<file path="src/rtl/seg_pkg.sv">
// Shared definitions for the 74HC595 multiplexed 7-segment scan driver.
// Contents:
//   SEG_TAB       - active-high g..a segment patterns for hex digits 0..F
//   scan_state_e  - scan FSM states
//   frame_len()   - clk cycles taken by one digit frame
package seg_pkg;

  // Bit 6..0 = g..a, active-high, before any polarity inversion.
  localparam logic [6:0] SEG_TAB [16] = '{
    7'h3F, 7'h06, 7'h5B, 7'h4F, 7'h66, 7'h6D, 7'h7D, 7'h07,
    7'h7F, 7'h6F, 7'h77, 7'h7C, 7'h39, 7'h5E, 7'h79, 7'h71
  };

  typedef enum logic [2:0] {
    ST_IDLE,
    ST_LOAD,
    ST_SHIFT,
    ST_LATCH,
    ST_HOLD
  } scan_state_e;

  // One LOAD cycle, two sck halves per shifted bit, one rck pulse, then hold.
  function automatic int unsigned frame_len(input int unsigned num_dig,
                                            input int unsigned sck_div,
                                            input int unsigned dig_hold);
    return 1 + 2 * sck_div * (8 + num_dig) + sck_div + dig_hold;
  endfunction

endpackage

</file>
<file path="src/rtl/seg_decode.sv">
// Combinational hex nibble to 7-segment decoder.
// Ports:
//   nibble - 4-bit hex value
//   seg    - active-high segment pattern, bit 6..0 = g..a
module seg_decode
  import seg_pkg::*;
(
  input  logic [3:0] nibble,
  output logic [6:0] seg
);

  assign seg = SEG_TAB[nibble];

endmodule

</file>
<file path="src/rtl/hc595_scan_drv.sv">
// Scan driver for a chain of 74HC595 shift registers feeding a multiplexed
// 7-segment display. Each digit frame shifts the segment byte followed by a
// one-hot digit select word, latches it with rck, then idles for DIG_HOLD.
// Ports:
//   clk, rst_n       - system clock, asynchronous active-low reset
//   dat              - hex nibble per digit, nibble k = dat[4k+3:4k]
//   dat_en           - per-digit display enable
//   dot_en           - per-digit decimal point enable
//   blink_en         - per-digit blink enable
//   upd              - strobe capturing dat/dat_en/dot_en/blink_en as pending
//   rck, sck, din    - 74HC595 latch clock, shift clock, serial data
//   scan_done        - one-cycle pulse after the rck of digit 0
module hc595_scan_drv
  import seg_pkg::*;
#(
  parameter int unsigned NUM_DIG     = 8,
  parameter int unsigned SCK_DIV     = 4,
  parameter int unsigned DIG_HOLD    = 1000,
  parameter int unsigned BLINK_CYC   = 25_000_000,
  parameter bit          SEG_ACT_LOW = 1'b1
) (
  input  logic                   clk,
  input  logic                   rst_n,
  input  logic [4*NUM_DIG-1:0]   dat,
  input  logic [NUM_DIG-1:0]     dat_en,
  input  logic [NUM_DIG-1:0]     dot_en,
  input  logic [NUM_DIG-1:0]     blink_en,
  input  logic                   upd,
  output logic                   rck,
  output logic                   sck,
  output logic                   din,
  output logic                   scan_done
);

  localparam int unsigned W  = 8 + NUM_DIG;
  localparam int unsigned DW = $clog2(NUM_DIG);
  localparam int unsigned BW = $clog2(W);

  localparam logic [DW-1:0] LAST_DIG  = DW'(NUM_DIG - 1);
  localparam logic [BW-1:0] LAST_BIT  = BW'(W - 1);
  localparam logic [7:0]    DIV_END   = 8'(SCK_DIV - 1);
  localparam logic [15:0]   HOLD_END  = 16'(DIG_HOLD - 1);
  localparam logic [31:0]   BLINK_END = 32'(BLINK_CYC - 1);

  scan_state_e            state_q, state_d;
  logic [DW-1:0]          dig_q, dig_d;
  logic [7:0]             div_q, div_d;
  logic [BW-1:0]          bit_q, bit_d;
  logic [W-1:0]           word_q, word_d;
  logic [15:0]            hold_q, hold_d;
  logic                   sck_q, sck_d;
  logic                   rck_q, rck_d;
  logic                   din_q, din_d;
  logic                   done_q, done_d;
  logic [31:0]            blink_cnt_q, blink_cnt_d;
  logic                   blink_on_q, blink_on_d;

  logic                   pend_q, pend_d;
  logic [4*NUM_DIG-1:0]   pend_dat_q, pend_dat_d;
  logic [NUM_DIG-1:0]     pend_en_q, pend_en_d;
  logic [NUM_DIG-1:0]     pend_dot_q, pend_dot_d;
  logic [NUM_DIG-1:0]     pend_blk_q, pend_blk_d;

  logic [4*NUM_DIG-1:0]   sh_dat_q, sh_dat_d;
  logic [NUM_DIG-1:0]     sh_en_q, sh_en_d;
  logic [NUM_DIG-1:0]     sh_dot_q, sh_dot_d;
  logic [NUM_DIG-1:0]     sh_blk_q, sh_blk_d;

  logic                   take_pend;
  logic [4*NUM_DIG-1:0]   eff_dat;
  logic [NUM_DIG-1:0]     eff_en, eff_dot, eff_blk;
  logic [3:0]             cur_nib;
  logic [6:0]             cur_seg7;
  logic                   blink_off, blank;
  logic [7:0]             seg_byte, out_seg;
  logic [NUM_DIG-1:0]     sel_vec;
  logic [W-1:0]           load_word;

  // The shadow registers only change at the LOAD of the leftmost digit, so
  // the word built in that same cycle must already see the pending data.
  always_comb begin
    take_pend = (state_q == ST_LOAD) && (dig_q == LAST_DIG) && pend_q;
    eff_dat   = take_pend ? pend_dat_q : sh_dat_q;
    eff_en    = take_pend ? pend_en_q  : sh_en_q;
    eff_dot   = take_pend ? pend_dot_q : sh_dot_q;
    eff_blk   = take_pend ? pend_blk_q : sh_blk_q;
  end

  seg_decode u_seg_decode (
    .nibble (cur_nib),
    .seg    (cur_seg7)
  );

  // Build the frame word for the current digit: segment byte then one-hot select.
  always_comb begin
    cur_nib   = eff_dat[{dig_q, 2'b00} +: 4];
    blink_off = eff_blk[dig_q] & ~blink_on_q;
    blank     = ~eff_en[dig_q] | blink_off;
    seg_byte  = {eff_dot[dig_q] & ~blink_off, cur_seg7 & {7{~blank}}};
    out_seg   = SEG_ACT_LOW ? ~seg_byte : seg_byte;
    sel_vec   = '0;
    sel_vec[dig_q] = 1'b1;
    load_word = {out_seg, sel_vec};
  end

  // Free-running blink timebase, the update mailbox and the scan FSM.
  // A new upd always overwrites the mailbox, so an upd coincident with the
  // boundary LOAD lands in the mailbox after the old contents are consumed.
  always_comb begin
    state_d     = state_q;
    dig_d       = dig_q;
    div_d       = div_q;
    bit_d       = bit_q;
    word_d      = word_q;
    hold_d      = hold_q;
    sck_d       = sck_q;
    rck_d       = rck_q;
    din_d       = din_q;
    done_d      = 1'b0;

    if (blink_cnt_q == BLINK_END) begin
      blink_cnt_d = '0;
      blink_on_d  = ~blink_on_q;
    end else begin
      blink_cnt_d = blink_cnt_q + 32'd1;
      blink_on_d  = blink_on_q;
    end

    pend_d     = pend_q & ~take_pend;
    pend_dat_d = pend_dat_q;
    pend_en_d  = pend_en_q;
    pend_dot_d = pend_dot_q;
    pend_blk_d = pend_blk_q;
    if (upd) begin
      pend_d     = 1'b1;
      pend_dat_d = dat;
      pend_en_d  = dat_en;
      pend_dot_d = dot_en;
      pend_blk_d = blink_en;
    end

    sh_dat_d = eff_dat;
    sh_en_d  = eff_en;
    sh_dot_d = eff_dot;
    sh_blk_d = eff_blk;

    unique case (state_q)
      ST_IDLE: begin
        state_d = ST_LOAD;
        sck_d   = 1'b0;
        rck_d   = 1'b0;
        din_d   = 1'b0;
      end
      // din for the first bit goes out together with entering SHIFT; the
      // rest of the word is kept pre-shifted so word_q MSB is the next bit.
      ST_LOAD: begin
        word_d  = {load_word[W-2:0], 1'b0};
        din_d   = load_word[W-1];
        sck_d   = 1'b0;
        div_d   = '0;
        bit_d   = '0;
        state_d = ST_SHIFT;
      end
      // sck_q doubles as the half-bit phase: low half then high half.
      ST_SHIFT: begin
        if (div_q == DIV_END) begin
          div_d = '0;
          if (!sck_q) begin
            sck_d = 1'b1;
          end else if (bit_q == LAST_BIT) begin
            sck_d   = 1'b0;
            din_d   = 1'b0;
            rck_d   = 1'b1;
            state_d = ST_LATCH;
          end else begin
            sck_d  = 1'b0;
            bit_d  = bit_q + 1'b1;
            din_d  = word_q[W-1];
            word_d = {word_q[W-2:0], 1'b0};
          end
        end else begin
          div_d = div_q + 8'd1;
        end
      end
      ST_LATCH: begin
        if (div_q == DIV_END) begin
          div_d   = '0;
          rck_d   = 1'b0;
          done_d  = (dig_q == '0);
          dig_d   = (dig_q == '0) ? LAST_DIG : dig_q - 1'b1;
          hold_d  = '0;
          state_d = (DIG_HOLD == 0) ? ST_LOAD : ST_HOLD;
        end else begin
          div_d = div_q + 8'd1;
        end
      end
      ST_HOLD: begin
        if (hold_q == HOLD_END) begin
          state_d = ST_LOAD;
        end else begin
          hold_d = hold_q + 16'd1;
        end
      end
      default: begin
        state_d = ST_IDLE;
      end
    endcase
  end

  // All state and the registered pin outputs; reset aborts any frame at once.
  always_ff @(posedge clk or negedge rst_n) begin
    if (!rst_n) begin
      state_q     <= ST_IDLE;
      dig_q       <= LAST_DIG;
      div_q       <= '0;
      bit_q       <= '0;
      word_q      <= '0;
      hold_q      <= '0;
      sck_q       <= 1'b0;
      rck_q       <= 1'b0;
      din_q       <= 1'b0;
      done_q      <= 1'b0;
      blink_cnt_q <= '0;
      blink_on_q  <= 1'b1;
      pend_q      <= 1'b0;
      pend_dat_q  <= '0;
      pend_en_q   <= '0;
      pend_dot_q  <= '0;
      pend_blk_q  <= '0;
      sh_dat_q    <= '0;
      sh_en_q     <= '0;
      sh_dot_q    <= '0;
      sh_blk_q    <= '0;
    end else begin
      state_q     <= state_d;
      dig_q       <= dig_d;
      div_q       <= div_d;
      bit_q       <= bit_d;
      word_q      <= word_d;
      hold_q      <= hold_d;
      sck_q       <= sck_d;
      rck_q       <= rck_d;
      din_q       <= din_d;
      done_q      <= done_d;
      blink_cnt_q <= blink_cnt_d;
      blink_on_q  <= blink_on_d;
      pend_q      <= pend_d;
      pend_dat_q  <= pend_dat_d;
      pend_en_q   <= pend_en_d;
      pend_dot_q  <= pend_dot_d;
      pend_blk_q  <= pend_blk_d;
      sh_dat_q    <= sh_dat_d;
      sh_en_q     <= sh_en_d;
      sh_dot_q    <= sh_dot_d;
      sh_blk_q    <= sh_blk_d;
    end
  end

  assign rck       = rck_q;
  assign sck       = sck_q;
  assign din       = din_q;
  assign scan_done = done_q;

endmodule
</file>
<file path="config.mk">
export PLATFORM = asap7
export DESIGN_NAME = hc595_scan_drv
export DESIGN_NICKNAME = d
export VERILOG_FILES = /design/src/rtl/seg_pkg.sv /design/src/rtl/seg_decode.sv /design/src/rtl/hc595_scan_drv.sv
export SDC_FILE = /design/constraint.sdc
export NUM_CORES = 1
export LEC_CHECK = 0
export ABC_AREA = 1
export BUFFER_PORTS_ARGS = -buffer_cell BUFx4_ASAP7_75t_R
export CORE_ASPECT_RATIO = 0.8
export CORE_UTILIZATION = 41
export CORNER = BC
export CTS_CLUSTER_DIAMETER = 20
export DETAILED_ROUTE_END_ITERATION = 6
export GPL_TIMING_DRIVEN = 1
export SYNTH_ARGS = -nofsm -noshare
export SYNTH_HDL_FRONTEND = slang
export SYNTH_SLANG_ARGS = --single-unit
</file>
<file path="constraint.sdc">
# times in ps, capacitances in fF
create_clock -name clk -period 330 [get_ports clk]
set_input_delay 0 -clock clk [delete_from_list [all_inputs] [get_ports clk]]
set_output_delay 0 -clock clk [all_outputs]
set_load 1 [all_outputs]
</file>
# Yosys cells after proc, flatten, opt, wreduce, memory -nomap -nowiden
# Memories as Yosys holds them, arrays and structs flattened.
# Index checks and enable logic that the tools add are counted.
[classes]
n_mux = 50
n_reduce_logical = 20
shift = 1
n_bitwise = 12
n_lt_le_gt_ge = 3
n_eq_ne = 16
add_sub_neg = 5
[ops]
columns = ["operator", "count"]
rows = [
  ["16-bit 2-to-1 mux", 5],
  ["32-bit 2-to-1 mux", 2],
  ["16-bit one-hot mux with 2 select lines", 2],
  ["32-bit by 1-bit adder with 32-bit output, second input constant", 1],
  ["32-bit by 25-bit == test with 1-bit output, second input constant", 1],
  ["8-bit 2-to-1 mux", 4],
  ["32-bit by 6-bit variable part select with 4-bit output", 1],
  ["3-bit 2-to-1 mux", 6],
  ["16-bit by 1-bit adder with 16-bit output, second input constant", 1],
  ["16-bit by 10-bit == test with 1-bit output, second input constant", 1],
  ["1-bit 2-to-1 mux", 16],
  ["8-bit one-hot mux with 2 select lines", 1],
  ["3-bit one-hot mux with 5 select lines", 1],
  ["7-bit 2-to-1 mux", 2],
  ["2-bit != test, second input constant", 7],
  ["4-bit 2-to-1 mux", 3],
  ["5-bit AND reduction", 2],
  ["1-bit binary-select mux with 3-bit select", 3],
  ["8-bit by 1-bit adder with 8-bit output, second input constant", 1],
  ["8-bit by 2-bit == test with 1-bit output, second input constant", 1],
  ["8-bit inverter", 1],
  ["4-bit one-hot mux with 2 select lines", 1],
  ["2-bit nonzero test", 4],
  ["7-bit bitwise AND", 1],
  ["23 further kinds", 39],
]
[word_totals]
input_bits = 59
memories = 1
reg_bits = 200
out_inout_bits = 4
romBits = 112
wordCells = 129
[memory_table]
columns = ["name", "depth", "width", "rd", "rd_clocked_by_memory_dff", "wr", "line_no", "rtl"]
rows = [
  ["(no name shown)", 16, 7, 1, 0, 0, "seg_decode.sv:12", "assign seg = SEG_TAB[nibble];"],
]

# Logic depth before layout (Yosys ltp)
# Gate-level depths: netlist of the first run.
[depth]
depth_word = 12
depth_mapped = 17
ltp_nobuf = 14

# Modules after synthesis
# From an unflattened synthesis of the first run, not the netlist that was laid out.
[unflattened]
hier_cells = 1020
hier_area_um2 = 152.857
[modules_own_cells]
columns = ["mod", "seq_area_each_um2", "cells_each", "n_inst", "area_per_inst_um2"]
rows = [
  ["hc595_scan_drv", 75.437, 978, 1, 148.147],
  ["seg_decode", 0.000, 42, 1, 4.709],
]

# Worst setup path after synthesis of the first run
# OpenSTA, ideal clock, no wires.
[synth_timing]
kind = "register to register"
start = "register blink_cnt_q[0]"
end = "register blink_cnt_q[26]"
setup_ps = 14.7
setup_slack_ps = 40.5
arrival_time_ps = 274.8
stages_incl_launch_ff = 13
period_less_slack_ps = 289.5
required_time_ps = 315.3
path_cell_list = "DFFASRHQNx1 -> NOR2x1 -> AND3x1 -> AND3x1 -> NAND2x1 -> NOR2x1 -> AND4x1 -> NAND2x1 -> NOR2x1 -> INVx2 -> NOR2x1 -> NAND2x1 -> XOR2x2"
[synth_via]
elab_chain_len = 2
word_cells_on_any_way = 3
cone_classes = "add/sub: 1; eq/ne: 1; mux: 1"
[synth_rtl]
columns = ["element", "line_no", "rtl"]
rows = [
  ["from (decl)", "hc595_scan_drv.sv:55", "logic [31:0] blink_cnt_q, blink_cnt_d;"],
  ["from (signal assigned)", "hc595_scan_drv.sv:245", "blink_cnt_q <= blink_cnt_d;"],
  ["32-bit by 1-bit adder with 32-bit output or 32-bit by 25-bit == test with 1-bit output (tied branches)", "hc595_scan_drv.sv:125, hc595_scan_drv.sv:121", ""],
  ["32-bit 2-to-1 mux (*)", "hc595_scan_drv.sv:121", "if (blink_cnt_q == BLINK_END) begin"],
  ["net blink_cnt_d[26]", "hc595_scan_drv.sv:55", ""],
]
# The timed path passes the listed nets; every way through them passes the cells marked *.
# A chain may end at the register's enable or synchronous reset.

# Worst setup path after layout of the first run
[layout_timing]
start = "register dig_q[0]"
end = "register word_q[12]"
[layout_via]
elab_chain_len = 12
word_cells_on_any_way = 22
cone_classes = "eq/ne: 1; shift: 1; mux: 10; bitwise: 7; reduce/logical: 2; memory: 1"
[layout_rtl]
columns = ["element", "line_no", "rtl"]
rows = [
  ["from (decl)", "hc595_scan_drv.sv:46", "logic [DW-1:0] dig_q, dig_d;"],
  ["from (signal assigned)", "hc595_scan_drv.sv:236", "dig_q <= dig_d;"],
  ["3-bit == test", "hc595_scan_drv.sv:82", "take_pend = (state_q == ST_LOAD) && (dig_q == LAST_DIG) && pend_q;"],
  ["1-bit logical AND (2 in series)", "hc595_scan_drv.sv:82", ""],
  ["32-bit 2-to-1 mux (tied with other cells)", "hc595_scan_drv.sv:83", "eff_dat = take_pend ? pend_dat_q : sh_dat_q;"],
  ["32-bit by 6-bit variable part select with 4-bit output (tied with other cells)", "hc595_scan_drv.sv:96", "cur_nib = eff_dat[{dig_q, 2'b00} +: 4];"],
  ["4-bit inverter with 5-bit output (not written as such) (tied with other cells)", "seg_decode.sv:12", ""],
  ["memory 16 x 7 bit (tied with other cells)", "-", ""],
  ["7-bit 2-to-1 mux (not written as such) or 1-bit bitwise OR (tied branches)", "seg_decode.sv:12, hc595_scan_drv.sv:98", ""],
  ["7-bit 2-to-1 mux (not written as such) or 1-bit inverter (tied branches)", "seg_decode.sv:12, hc595_scan_drv.sv:99", ""],
  ["7-bit bitwise AND (*)", "hc595_scan_drv.sv:99", "seg_byte = {eff_dot[dig_q] & ~blink_off, cur_seg7 & {7{~blank}}};"],
  ["8-bit inverter (*)", "hc595_scan_drv.sv:100", "out_seg = SEG_ACT_LOW ? ~seg_byte : seg_byte;"],
  ["16-bit one-hot mux with 2 select lines (*)", "hc595_scan_drv.sv:147", "unique case (state_q)"],
  ["to (signal assigned)", "hc595_scan_drv.sv:239", "word_q <= word_d;"],
  ["to (decl)", "hc595_scan_drv.sv:49", "logic [W-1:0] word_q, word_d;"],
]
# Every way passes the cells marked *; elsewhere a longest branch is shown, timed or not. The select of a mux whose other input is x is not followed.

==> metrics, run 1 <==
min-delay worst type in -> async; full die area between 400 and 500 um^2; top post-synthesis cells by area DFFASRHQNx1 (48%), AO21x1 (8.0%), OAI21x1 (6.8%); DRT antenna net count 0; clock tree root driver cell BUFx8; dpl hpwl 2.14 mm; critical path endpoint category flip-flop; 1st-pass router iterations 4; startpoint class of the critical path flip-flop; Tcrit/Tclk final 95.6%; Clk Latency, worst-skew pair around 63 ps; Final min period 316 ps; WL final between 3 and 4 mm; fin area ~200 um^2; share of layout cells above drive strength 1 31.8%; WL/cell just under 2 um; internal power around 1.3 mW; initial core utilization 41.7%; Switch Pwr about 480 uW; non-filler cells, final about 1700; Total GRT Usage a little over 9%; Die Ht 19.5 um; global route total overflow 0; YS warnings 1; Syn-to-layout area delta 28.3%; share of the synthesized area in the top cell type between 40 and 50%; Port Buf Inserts 62; drt drc 0; maxcap violations 0; Clk network pwr share roughly 53%; crit path kind reg -> reg; Setup violations, final 0; row cnt 64; placed inst area ~170 um^2; maximum clock frequency 3170 MHz; M3 WL post-DR approximately 1.6 mm; Yosys cell types 36; first-pass GRT wire length approximately 5.4 mm; cell taking the most area after synthesis DFFASRHQNx1; die width ~24 um; switching portion of total power a little over a quarter; final slew viol count 0; Flop pwr share between 30% and 40%; antenna fix cells 0; CP Cell Sequence NOR2x2 -> NAND2x2 -> NOR2x2 -> BUFx6f -> AO21x1 -> AOI21x1 -> AOI21x1 -> NAND3x1 -> NAND2x2 -> INVx3 -> OAI21x1 -> NAND2x1 -> OAI21x1 -> NAND2x1; Post-Synthesis Cells roughly 1100; WL M2 1.42 mm; largest net degree at the start of global routing 75; syn avg cell area ~0.15 um^2; I/O pins 63; sequential share of the synthesized area about half; clock slew seen by the registers of the worst setup and hold paths roughly 12 ps; setup TNS 0 ps; CP max-delay cell DFFASRHQNx1; DRT iter0 DRCs between 200 and 300; CTS buffer count 17; H-Tree Depth 4; Max-Slew Margin vs Limit 26.8%; GPL Wtd Cong around 0.56; Post-Syn Area around 160 um^2; Peak VDD IR 0.00679 V; vias per cell about 6.6; M4 wire length 248 um; Clock Sinks between 150 and 200; unrepaired setup endpoints after global routing no; Final Hold Fails 0; nets 1661; PwrDens between 8000 and 9000 nW/um^2; CP peak stage delay 56 ps; Via Count around 11000; Core Footprint ~380 um^2; CTS tree built; worst path required time between 300 and 400 ps; CP delay by family, top simple AND/OR/NAND/NOR gates; Yosys reg bits 199; Comb pwr share around 11%; Worst-Margin Slew around 230 ps; dpl cells between 1000 and 1500; Arrival @ worst endpoint between 300 and 400 ps; worst path bufs/invs 2; clk buf depth 2; Layout Skew around 6 ps; status finished clean; worst hold slack ~0.62 ps; leakage a little over 100 nW; CP max FO 27; vias in the first global route between 10000 and 15000; # resized after CTS 0; Power, Total roughly 1.8 mW
==> power by group through the flow <==
stage,clock (mW),combinational (mW),sequential (mW)
detailed placement,0,0.114,0.640
global route,0.976,0.210,0.629
floorplan,0,0.0660,0.636
global placement,0,0.113,0.640
finish,0.937,0.200,0.627
CTS,0.952,0.194,0.628
==> Yosys cell counts, drive strengths merged <==
library cell,count
AND5,7
AND4,7
AO21,144
DFFASRHQN,199
OA211,5
AND2,33
NOR3,26
AOI21,52
OR2,17
TIEHI,1
XOR2,20
NAND2,93
NOR2,108
NAND3,6
AOI22,3
OR5,2
OAI21,92
OR4,11
AO32,6
OA21,16
AOI221,4
BUF,53
AND3,39
OAI22,2
INV,119
OR3,1
==> cell usage in the layout, fill, tap and decap left out, types with 17 or more instances in the layout <==
cell type | netlist | layout
AO21x1 | 144 | 144
INVx1 | 111 | 111
OAI21x1 | 92 | 92
OR2x2 | 17 | 17
AND3x1 | 39 | 39
AND2x2 | 32 | 32
DFFASRHQNx1 | 199 | 199
AOI21x1 | 52 | 52
XOR2x2 | 20 | 20
BUFx4 | 0 | 62
NAND2x1 | 85 | 85
NOR3x1 | 26 | 26
NOR2x1 | 105 | 105
TIEHIx1 | 1 | 199
BUFx2 | 36 | 281
BUFx3 | 6 | 24
==> area by class of cell <==
class | count | area [um^2]
clock inverters | 5 | 0.437
inverters | 119 | 5.35
clock buffers | 26 | 6.63
multi-input cells | 694 | 71.4
well taps | 128 | 3.73
tie cells | 199 | 8.70
repair buffers | 372 | 29.9
fillers | 1907 | 175
flip-flops and latches | 199 | 75.4
==> path summary, 6_finish.rpt <==
path / startpoint / endpoint / slack, ps / cells after the start
max: dig_q[0]$_DFFE_PN1P_ / word_q[12]$_DFFE_PN0P_ / 14 / 14
min: rst_n / pend_dat_q[17]$_DFFE_PN0P_ / 0.6 / 5
max reg2reg: dig_q[0]$_DFFE_PN1P_ / word_q[12]$_DFFE_PN0P_ / 14 / 14
min reg2reg: blink_cnt_q[0]$_DFF_PN0_ / blink_cnt_q[0]$_DFF_PN0_ / 37 / 0
max in group asynchronous: rst_n / sh_dat_q[31]$_DFF_PN0_ / 244 / 5
min in group clk: dat[29] / pend_dat_q[29]$_DFFE_PN0P_ / 4 / 6
==> timing repair <==
action | 4_1_cts | 5_1_grt
hold buffers | 277 | 1
hold endpoints to repair | 124 | 1
setup buffers | 0 | 0
==> cell families after synthesis <==
| logic type | after synthesis | share of synthesized area [%] |
|---|---|---|
| AOI/OAI and AO/OA | 324 | 21.6 |
| xor gates and xnor gates | 20 | 2.04 |
| buffers and inverters | 172 | 6.49 |
| DFF | 199 | 48.0 |
| other | 1 | 0.0279 |
| and+or+nand+nor | 350 | 21.8 |
==> routing by layer <==
metal	GRT usage (%)	vias to the layer above	part of all wire [%]
M2	23.2	6516	42
M6	0	0	0
M1	-	4396	-
M4	2.32	58	7.4
M5	1.84	0	2.0
M3	17.2	525	48
M7	0	-	0
==> through the flow <==
stage	utilization, %	worst slack [ps]
floorplan	-	40.5
global placement	46.2	29.0
detailed placement	46.2	24.6
CTS	53.4	21.5
global route	53.5	3.48
finish	53.5	14.4
==> tightest hold or removal path, stage by stage <==
cell and delay (ps):
BUFx2 10, BUFx2 11, BUFx2 11, BUFx4 20
BUFx3 31
==> flip-flops by register name (all words and copies together), names as in the netlist, 15 cells and up <==
| signal | flops |
|---|---|
| blink_cnt_q | 32 |
| pend_dat_q | 32 |
| sh_dat_q | 32 |
| hold_q | 16 |
| word_q | 15 |
No activity file was read; power rests on OpenSTA's default activity.
==> run 2: changes to the inputs <==
--- a/config.mk
+++ b/config.mk
@@ -10,6 +10,7 @@
 export CORE_ASPECT_RATIO = 0.8
 export CORE_UTILIZATION = 41
 export CORNER = BC
+export CTS_BUF_LIST = BUFx8_ASAP7_75t_R
 export CTS_CLUSTER_DIAMETER = 20
 export DETAILED_ROUTE_END_ITERATION = 6
 export GPL_TIMING_DRIVEN = 1
==> metrics, run 2 (same netlist as run 1, synthesis figures left out) <==
clock tree root driver cell BUFx8 (unchanged); Port Buf Inserts 62 (unchanged); Arrival @ worst endpoint 353 ps (was 362 ps); GPL Wtd Cong 0.563 (unchanged); CP peak stage delay 57 ps (was 56 ps); most frequent cells in the layout BUFx2 (230), DFFASRHQNx1 (199), TIEHIx1 (199) (was BUFx2 (281), DFFASRHQNx1 (199), TIEHIx1 (199)); Tcrit/Tclk final 95.7% (was 95.6%); setup slack after layout 14.3 ps (was 14.4 ps); Power, Total 1.44 mW (was 1.76 mW); # resized after CTS 0 (unchanged); DRT antenna net count 0 (unchanged); Setup violations, final 0 (unchanged); Final min period 316 ps (about the same); DRT iter0 DRCs 193 (was 263); share of layout cells above drive strength 1 29.6% (was 31.8%); CP Cell Sequence NOR2x2 -> NAND2x2 -> NOR2x2 -> BUFx6f -> AO21x1 -> AOI21x1 -> AOI21x1 -> NAND3x1 -> NAND2x2 -> INVx3 -> OAI21x1 -> NAND2x1 -> OAI21x1 -> NAND2x1 (unchanged); CTS tree built (unchanged); WL final 3.22 mm (was 3.36 mm); CTS buffer count 17 (unchanged); first-pass GRT wire length 5.23 mm (was 5.42 mm); most common cell after layout, fill and taps aside BUFx2 (unchanged); CP max-delay cell DFFASRHQNx1 (unchanged); Flop pwr share 43.4% (was 35.5%); I/O pins 63 (unchanged); row cnt 64 (unchanged); Switch Pwr 428 uW (was 480 uW); Setup Buffers After CTS 0 (unchanged); switching portion of total power 29.7% (was 27.2%); Total GRT Usage 8.67% (was 9.05%); leakage 96.7 nW (was 102 nW); CP delay by family, top simple AND/OR/NAND/NOR gates (unchanged); worst path required time 367 ps (was 376 ps); worst path bufs/invs 2 (unchanged); WL/cell 1.90 um (was 1.93 um); unrepaired setup endpoints after global routing no (unchanged); largest net degree at the start of global routing 75 (unchanged); biggest regs blink_cnt_q x32, pend_dat_q x32, sh_dat_q x32 (unchanged); H-Tree Depth 4 (unchanged); Clk Latency, worst-skew pair 53 ps (was 63 ps); min-delay worst type in -> async (unchanged); initial core utilization 41.7% (unchanged); startpoint class of the critical path flip-flop (unchanged); drt drc 0 (unchanged); antenna fix cells 0 (unchanged); vias per cell 6.64 (was 6.60); maxcap violations 0 (unchanged); maximum clock frequency 3170 MHz (about the same); Layout Skew 5.96 ps (was 5.87 ps); Worst-Margin Slew 214 ps (was 234 ps); Core Footprint 377 um^2 (unchanged); CP max FO 27 (unchanged); global route total overflow 0 (unchanged); Clk network pwr share 43.7% (was 53.1%); fin area 195 um^2 (was 202 um^2); 1st-pass router iterations 3 (was 4); CP Depth 14 (unchanged); status finished clean (unchanged); Via Count 11300 (was 11500); dpl hpwl 2.14 mm (unchanged); die width 23.9 um (unchanged); clk buf depth 2 (unchanged); clock slew seen by the registers of the worst setup and hold paths 16 ps (was 12 ps); Setup WS pre-CTS 24.6 ps (unchanged); Die Ht 19.5 um (unchanged); Syn-to-layout area delta 24.4% (was 28.3%); internal power 1.01 mW (was 1.28 mW); vias in the first global route 10400 (was 10700); Clock Sinks 199 (unchanged); nets 1613 (was 1661); Final Hold Fails 0 (unchanged); final slew viol count 0 (unchanged); Max-Slew Margin vs Limit 33.1% (was 26.8%); crit path kind reg -> reg (unchanged); PwrDens 7370 nW/um^2 (was 8760 nW/um^2); setup TNS 0 ps (unchanged); full die area 466 um^2 (unchanged); placed inst area 174 um^2 (unchanged); Comb pwr share 12.9% (was 11.3%); critical path endpoint category flip-flop (unchanged); Peak VDD IR 0.00568 V (was 0.00679 V); Worst Reg2Reg Path Length in Cells 14 (unchanged); worst hold slack 0.362 ps (was 0.620 ps)
-- run 2: changes by cell type in the layout (fill, tap and decap cells not counted), sizes merged --
cell	delta
BUF	-52
INV	+4
-- run 2: repair_timing --
action                                  CTS  global route
hold endpoints to repair                120             0
hold buffers                            230             0
endpoints found under the setup margin    0             0
-- run 2: path summary, 6_finish.rpt --
kind	startpoint	end	slack [ps]
worst min-delay path	rst_n	pend_dat_q[25]$_DFFE_PN0P_	0.4
worst max-delay path	dig_q[0]$_DFFE_PN1P_	word_q[12]$_DFFE_PN0P_	14
max in group asynchronous	rst_n	blink_cnt_q[16]$_DFF_PN0_	235
min in group clk	upd	pend_q$_DFF_PN0_	7
worst min register to register	blink_cnt_q[0]$_DFF_PN0_	blink_cnt_q[0]$_DFF_PN0_	37
worst max register to register	dig_q[0]$_DFFE_PN1P_	word_q[12]$_DFFE_PN0P_	14
-- run 2: metal layers --
layer	vias to the layer above	share of wire, %	global-route usage (%)	wire, um
M3	533	47	16.0	1520
M6	0	0	0	0
M7	-	0	0	0
M4	46	7.7	2.21	247
M5	0	2.1	1.84	68
M2	6373	43	22.7	1390
M1	4300	-	-	-
-- run 2: layout make-up --
type | instances | area [um^2]
clock buffer | 22 | 3.85
inverter | 119 | 5.35
fill | 1943 | 182
clock inverter | 9 | 0.627
tie | 199 | 8.70
sequential | 199 | 75.4
timing repair buffer | 324 | 26.4
tap | 128 | 3.73
multi-input combinational | 694 | 71.4
-- run 2: power by group through the flow --
stage	combinational [mW]	clock, mW	sequential, mW
final	0.186	0.630	0.625
after detailed placement	0.114	0	0.640
after global placement	0.113	0	0.640
after CTS	0.183	0.642	0.626
after global routing	0.196	0.663	0.626
after floorplan	0.0660	0	0.636
-- run 2: per-stage QoR --
step / utilization, % / instances
2_1_floorplan: - / 1264
3_3_place_gp: 46.2 / 1433
3_5_place_dp: 46.2 / 1433
4_1_cts: 51.8 / 1694
5_1_grt: 51.8 / 1694
6_report: 51.8 / 1694
-- run 2: tightest hold or removal path: stages --
cell,delay [ps]
BUFx2,10
BUFx2,11
BUFx2,11
BUFx4,21
BUFx6f,21
==> run 3: changes to the inputs <==
--- a/config.mk
+++ b/config.mk
@@ -14,6 +14,7 @@
 export CTS_CLUSTER_DIAMETER = 20
 export DETAILED_ROUTE_END_ITERATION = 6
 export GPL_TIMING_DRIVEN = 1
+export RECOVER_POWER = 100
 export SYNTH_ARGS = -nofsm -noshare
 export SYNTH_HDL_FRONTEND = slang
 export SYNTH_SLANG_ARGS = --single-unit
==> metrics, run 3 (same netlist as run 1, synthesis figures left out) <==
status finished clean (unchanged); WL final 3.22 mm (about the same); Arrival @ worst endpoint 352 ps (was 353 ps); Clock Sinks 199 (unchanged); final slew viol count 0 (unchanged); H-Tree Depth 4 (unchanged); most frequent cells in the layout BUFx2 (243), DFFASRHQNx1 (199), TIEHIx1 (199) (was BUFx2 (230), DFFASRHQNx1 (199), TIEHIx1 (199)); critical path endpoint category flip-flop (unchanged); clock tree root driver cell BUFx8 (unchanged); Tcrit/Tclk final 95.5% (was 95.7%); M4 wire length 239 um (was 247 um); CP peak stage delay 57 ps (about the same); Clk network pwr share 43.7% (about the same); maxcap violations 0 (unchanged); Port Buf Inserts 62 (unchanged); die width 23.9 um (unchanged); full die area 466 um^2 (unchanged); Layout Skew 5.70 ps (was 5.96 ps); M3 WL post-DR 1.52 mm (about the same); dpl cells 1433 (unchanged); clk buf depth 2 (unchanged); 1st-pass router iterations 4 (was 3); non-filler cells, final 1694 (unchanged); CTS tree built (unchanged); Peak VDD IR 0.00569 V (was 0.00568 V); Total GRT Usage 8.67% (unchanged); Comb pwr share 12.9% (about the same); Die Ht 19.5 um (unchanged); worst path required time 367 ps (about the same); share of layout cells above drive strength 1 29.5% (was 29.6%); Setup violations, final 0 (unchanged); most common cell after layout, fill and taps aside BUFx2 (unchanged); Clk Latency, worst-skew pair 53 ps (about the same); vias in the first global route 10400 (unchanged); startpoint class of the critical path flip-flop (unchanged); antenna fix cells 0 (unchanged); Flop pwr share 43.4% (about the same); WL M2 1.39 mm (about the same); GPL Wtd Cong 0.563 (unchanged); CTS buffer count 17 (unchanged); worst path bufs/invs 2 (unchanged); row cnt 64 (unchanged); Via Count 11300 (about the same); initial core utilization 41.7% (unchanged); WL/cell 1.90 um (about the same); DRT antenna net count 0 (unchanged); Power, Total 1.44 mW (about the same); CP max FO 27 (unchanged); first-pass GRT wire length 5.23 mm (unchanged); global route total overflow 0 (unchanged); DRT iter0 DRCs 193 (unchanged); Core Footprint 377 um^2 (unchanged); drt drc 0 (unchanged); clock slew seen by the registers of the worst setup and hold paths 16 ps (about the same); CP delay by family, top simple AND/OR/NAND/NOR gates (unchanged); unrepaired setup endpoints after global routing no (unchanged); maximum clock frequency 3170 MHz (about the same); switching portion of total power 29.7% (about the same); largest net degree at the start of global routing 75 (unchanged); biggest regs blink_cnt_q x32, pend_dat_q x32, sh_dat_q x32 (unchanged); min-delay worst type in -> async (unchanged); vias per cell 6.64 (about the same); Switch Pwr 428 uW (about the same); setup TNS 0 ps (unchanged); crit path kind reg -> reg (unchanged); Worst-Margin Slew 311 ps (was 214 ps); nets 1613 (unchanged); Final min period 315 ps (was 316 ps); Max-Slew Margin vs Limit 2.76% (was 33.1%); Syn-to-layout area delta 24.2% (was 24.4%); dpl hpwl 2.14 mm (unchanged); CP max-delay cell DFFASRHQNx1 (unchanged); worst hold slack 7.24 ps (was 0.362 ps); I/O pins 63 (unchanged); PwrDens 7390 nW/um^2 (was 7370 nW/um^2); internal power 1.01 mW (about the same); leakage 96.1 nW (was 96.7 nW); Final Hold Fails 0 (unchanged); CP Cell Sequence NOR2x2 -> NAND2x2 -> NOR2x2 -> BUFx6f -> AO21x1 -> AOI21x1 -> AOI21x1 -> NAND3x1 -> NAND2x2 -> INVx3 -> OAI21x1 -> NAND2x1 -> OAI21x1 -> NAND2x1 (unchanged)
[run 3: changes by cell type in the layout (fill, tap and decap cells not counted)]
| cell | previous run | this run |
|---|---|---|
| BUFx2 | 230 | 243 |
| BUFx3 | 24 | 14 |
| INVx1 | 114 | 115 |
| INVx2 | 7 | 6 |
| BUFx6f | 8 | 6 |
| BUFx4 | 62 | 61 |
[run 3: final timing paths]
check / start / end / slack [ps] / cells past startpoint
max: dig_q[0]$_DFFE_PN1P_ / word_q[12]$_DFFE_PN0P_ / 15 / 14
min: rst_n / dig_q[0]$_DFFE_PN1P_ / 7 / 5
max reg2reg: dig_q[0]$_DFFE_PN1P_ / word_q[12]$_DFFE_PN0P_ / 15 / 14
min reg2reg: blink_cnt_q[0]$_DFF_PN0_ / blink_cnt_q[0]$_DFF_PN0_ / 37 / 0
max in group asynchronous: rst_n / pend_blk_q[5]$_DFFE_PN0P_ / 239 / 5
min in group clk: dat[2] / pend_dat_q[2]$_DFFE_PN0P_ / 11 / 6
[run 3: final cells by class]
type                            count  area [um^2]
Clock buffer                       22         3.85
Clock inverter                      9        0.627
Fill cell                        1947          182
Inverter                          119         5.34
Multi-Input combinational cell    694         71.4
Sequential cell                   199         75.4
Tap cell                          128         3.73
Tie cell                          199         8.70
Timing Repair Buffer              324         26.0
[run 3: metal layers]
| metal | GRT usage [%] | vias to the layer above | part of all wire [%] |
|---|---|---|---|
| M1 | - | 4300 | - |
| M3 | 16.0 | 514 | 47 |
| M6 | 0 | 0 | 0 |
| M4 | 2.21 | 46 | 7.4 |
| M5 | 1.84 | 0 | 2.1 |
| M2 | 22.7 | 6395 | 43 |
| M7 | 0 | - | 0 |
[run 3: what timing repair did]
item | in CTS | in global routing
hold buffers | 230 | 0
endpoints found under the hold margin | 120 | 0
setup buffers | 0 | 0
resized for setup | 0 | 0
[run 3: through the flow]
step / util [%] / cell area [um^2] / setup WS [ps]
floorplan: - / 166 / 40.5
global placement: 46.2 / 174 / 29.0
detailed placement: 46.2 / 174 / 24.6
CTS: 51.8 / 195 / 21.3
global route: 51.8 / 195 / 4.17
finish: 51.8 / 195 / 14.7
[run 3: worst min-delay path, delay by kind of cell]
family / cells / cell delay [ps]
buf+inv: 5 / 74
[run 3: power groups by stage]
stage,Sequential [mW],Clock (mW),Combinational [mW]
2_1_floorplan,0.636,0,0.0660
3_5_place_dp,0.640,0,0.114
3_3_place_gp,0.640,0,0.113
4_1_cts,0.626,0.642,0.183
6_report,0.625,0.631,0.186
5_1_grt,0.627,0.663,0.196
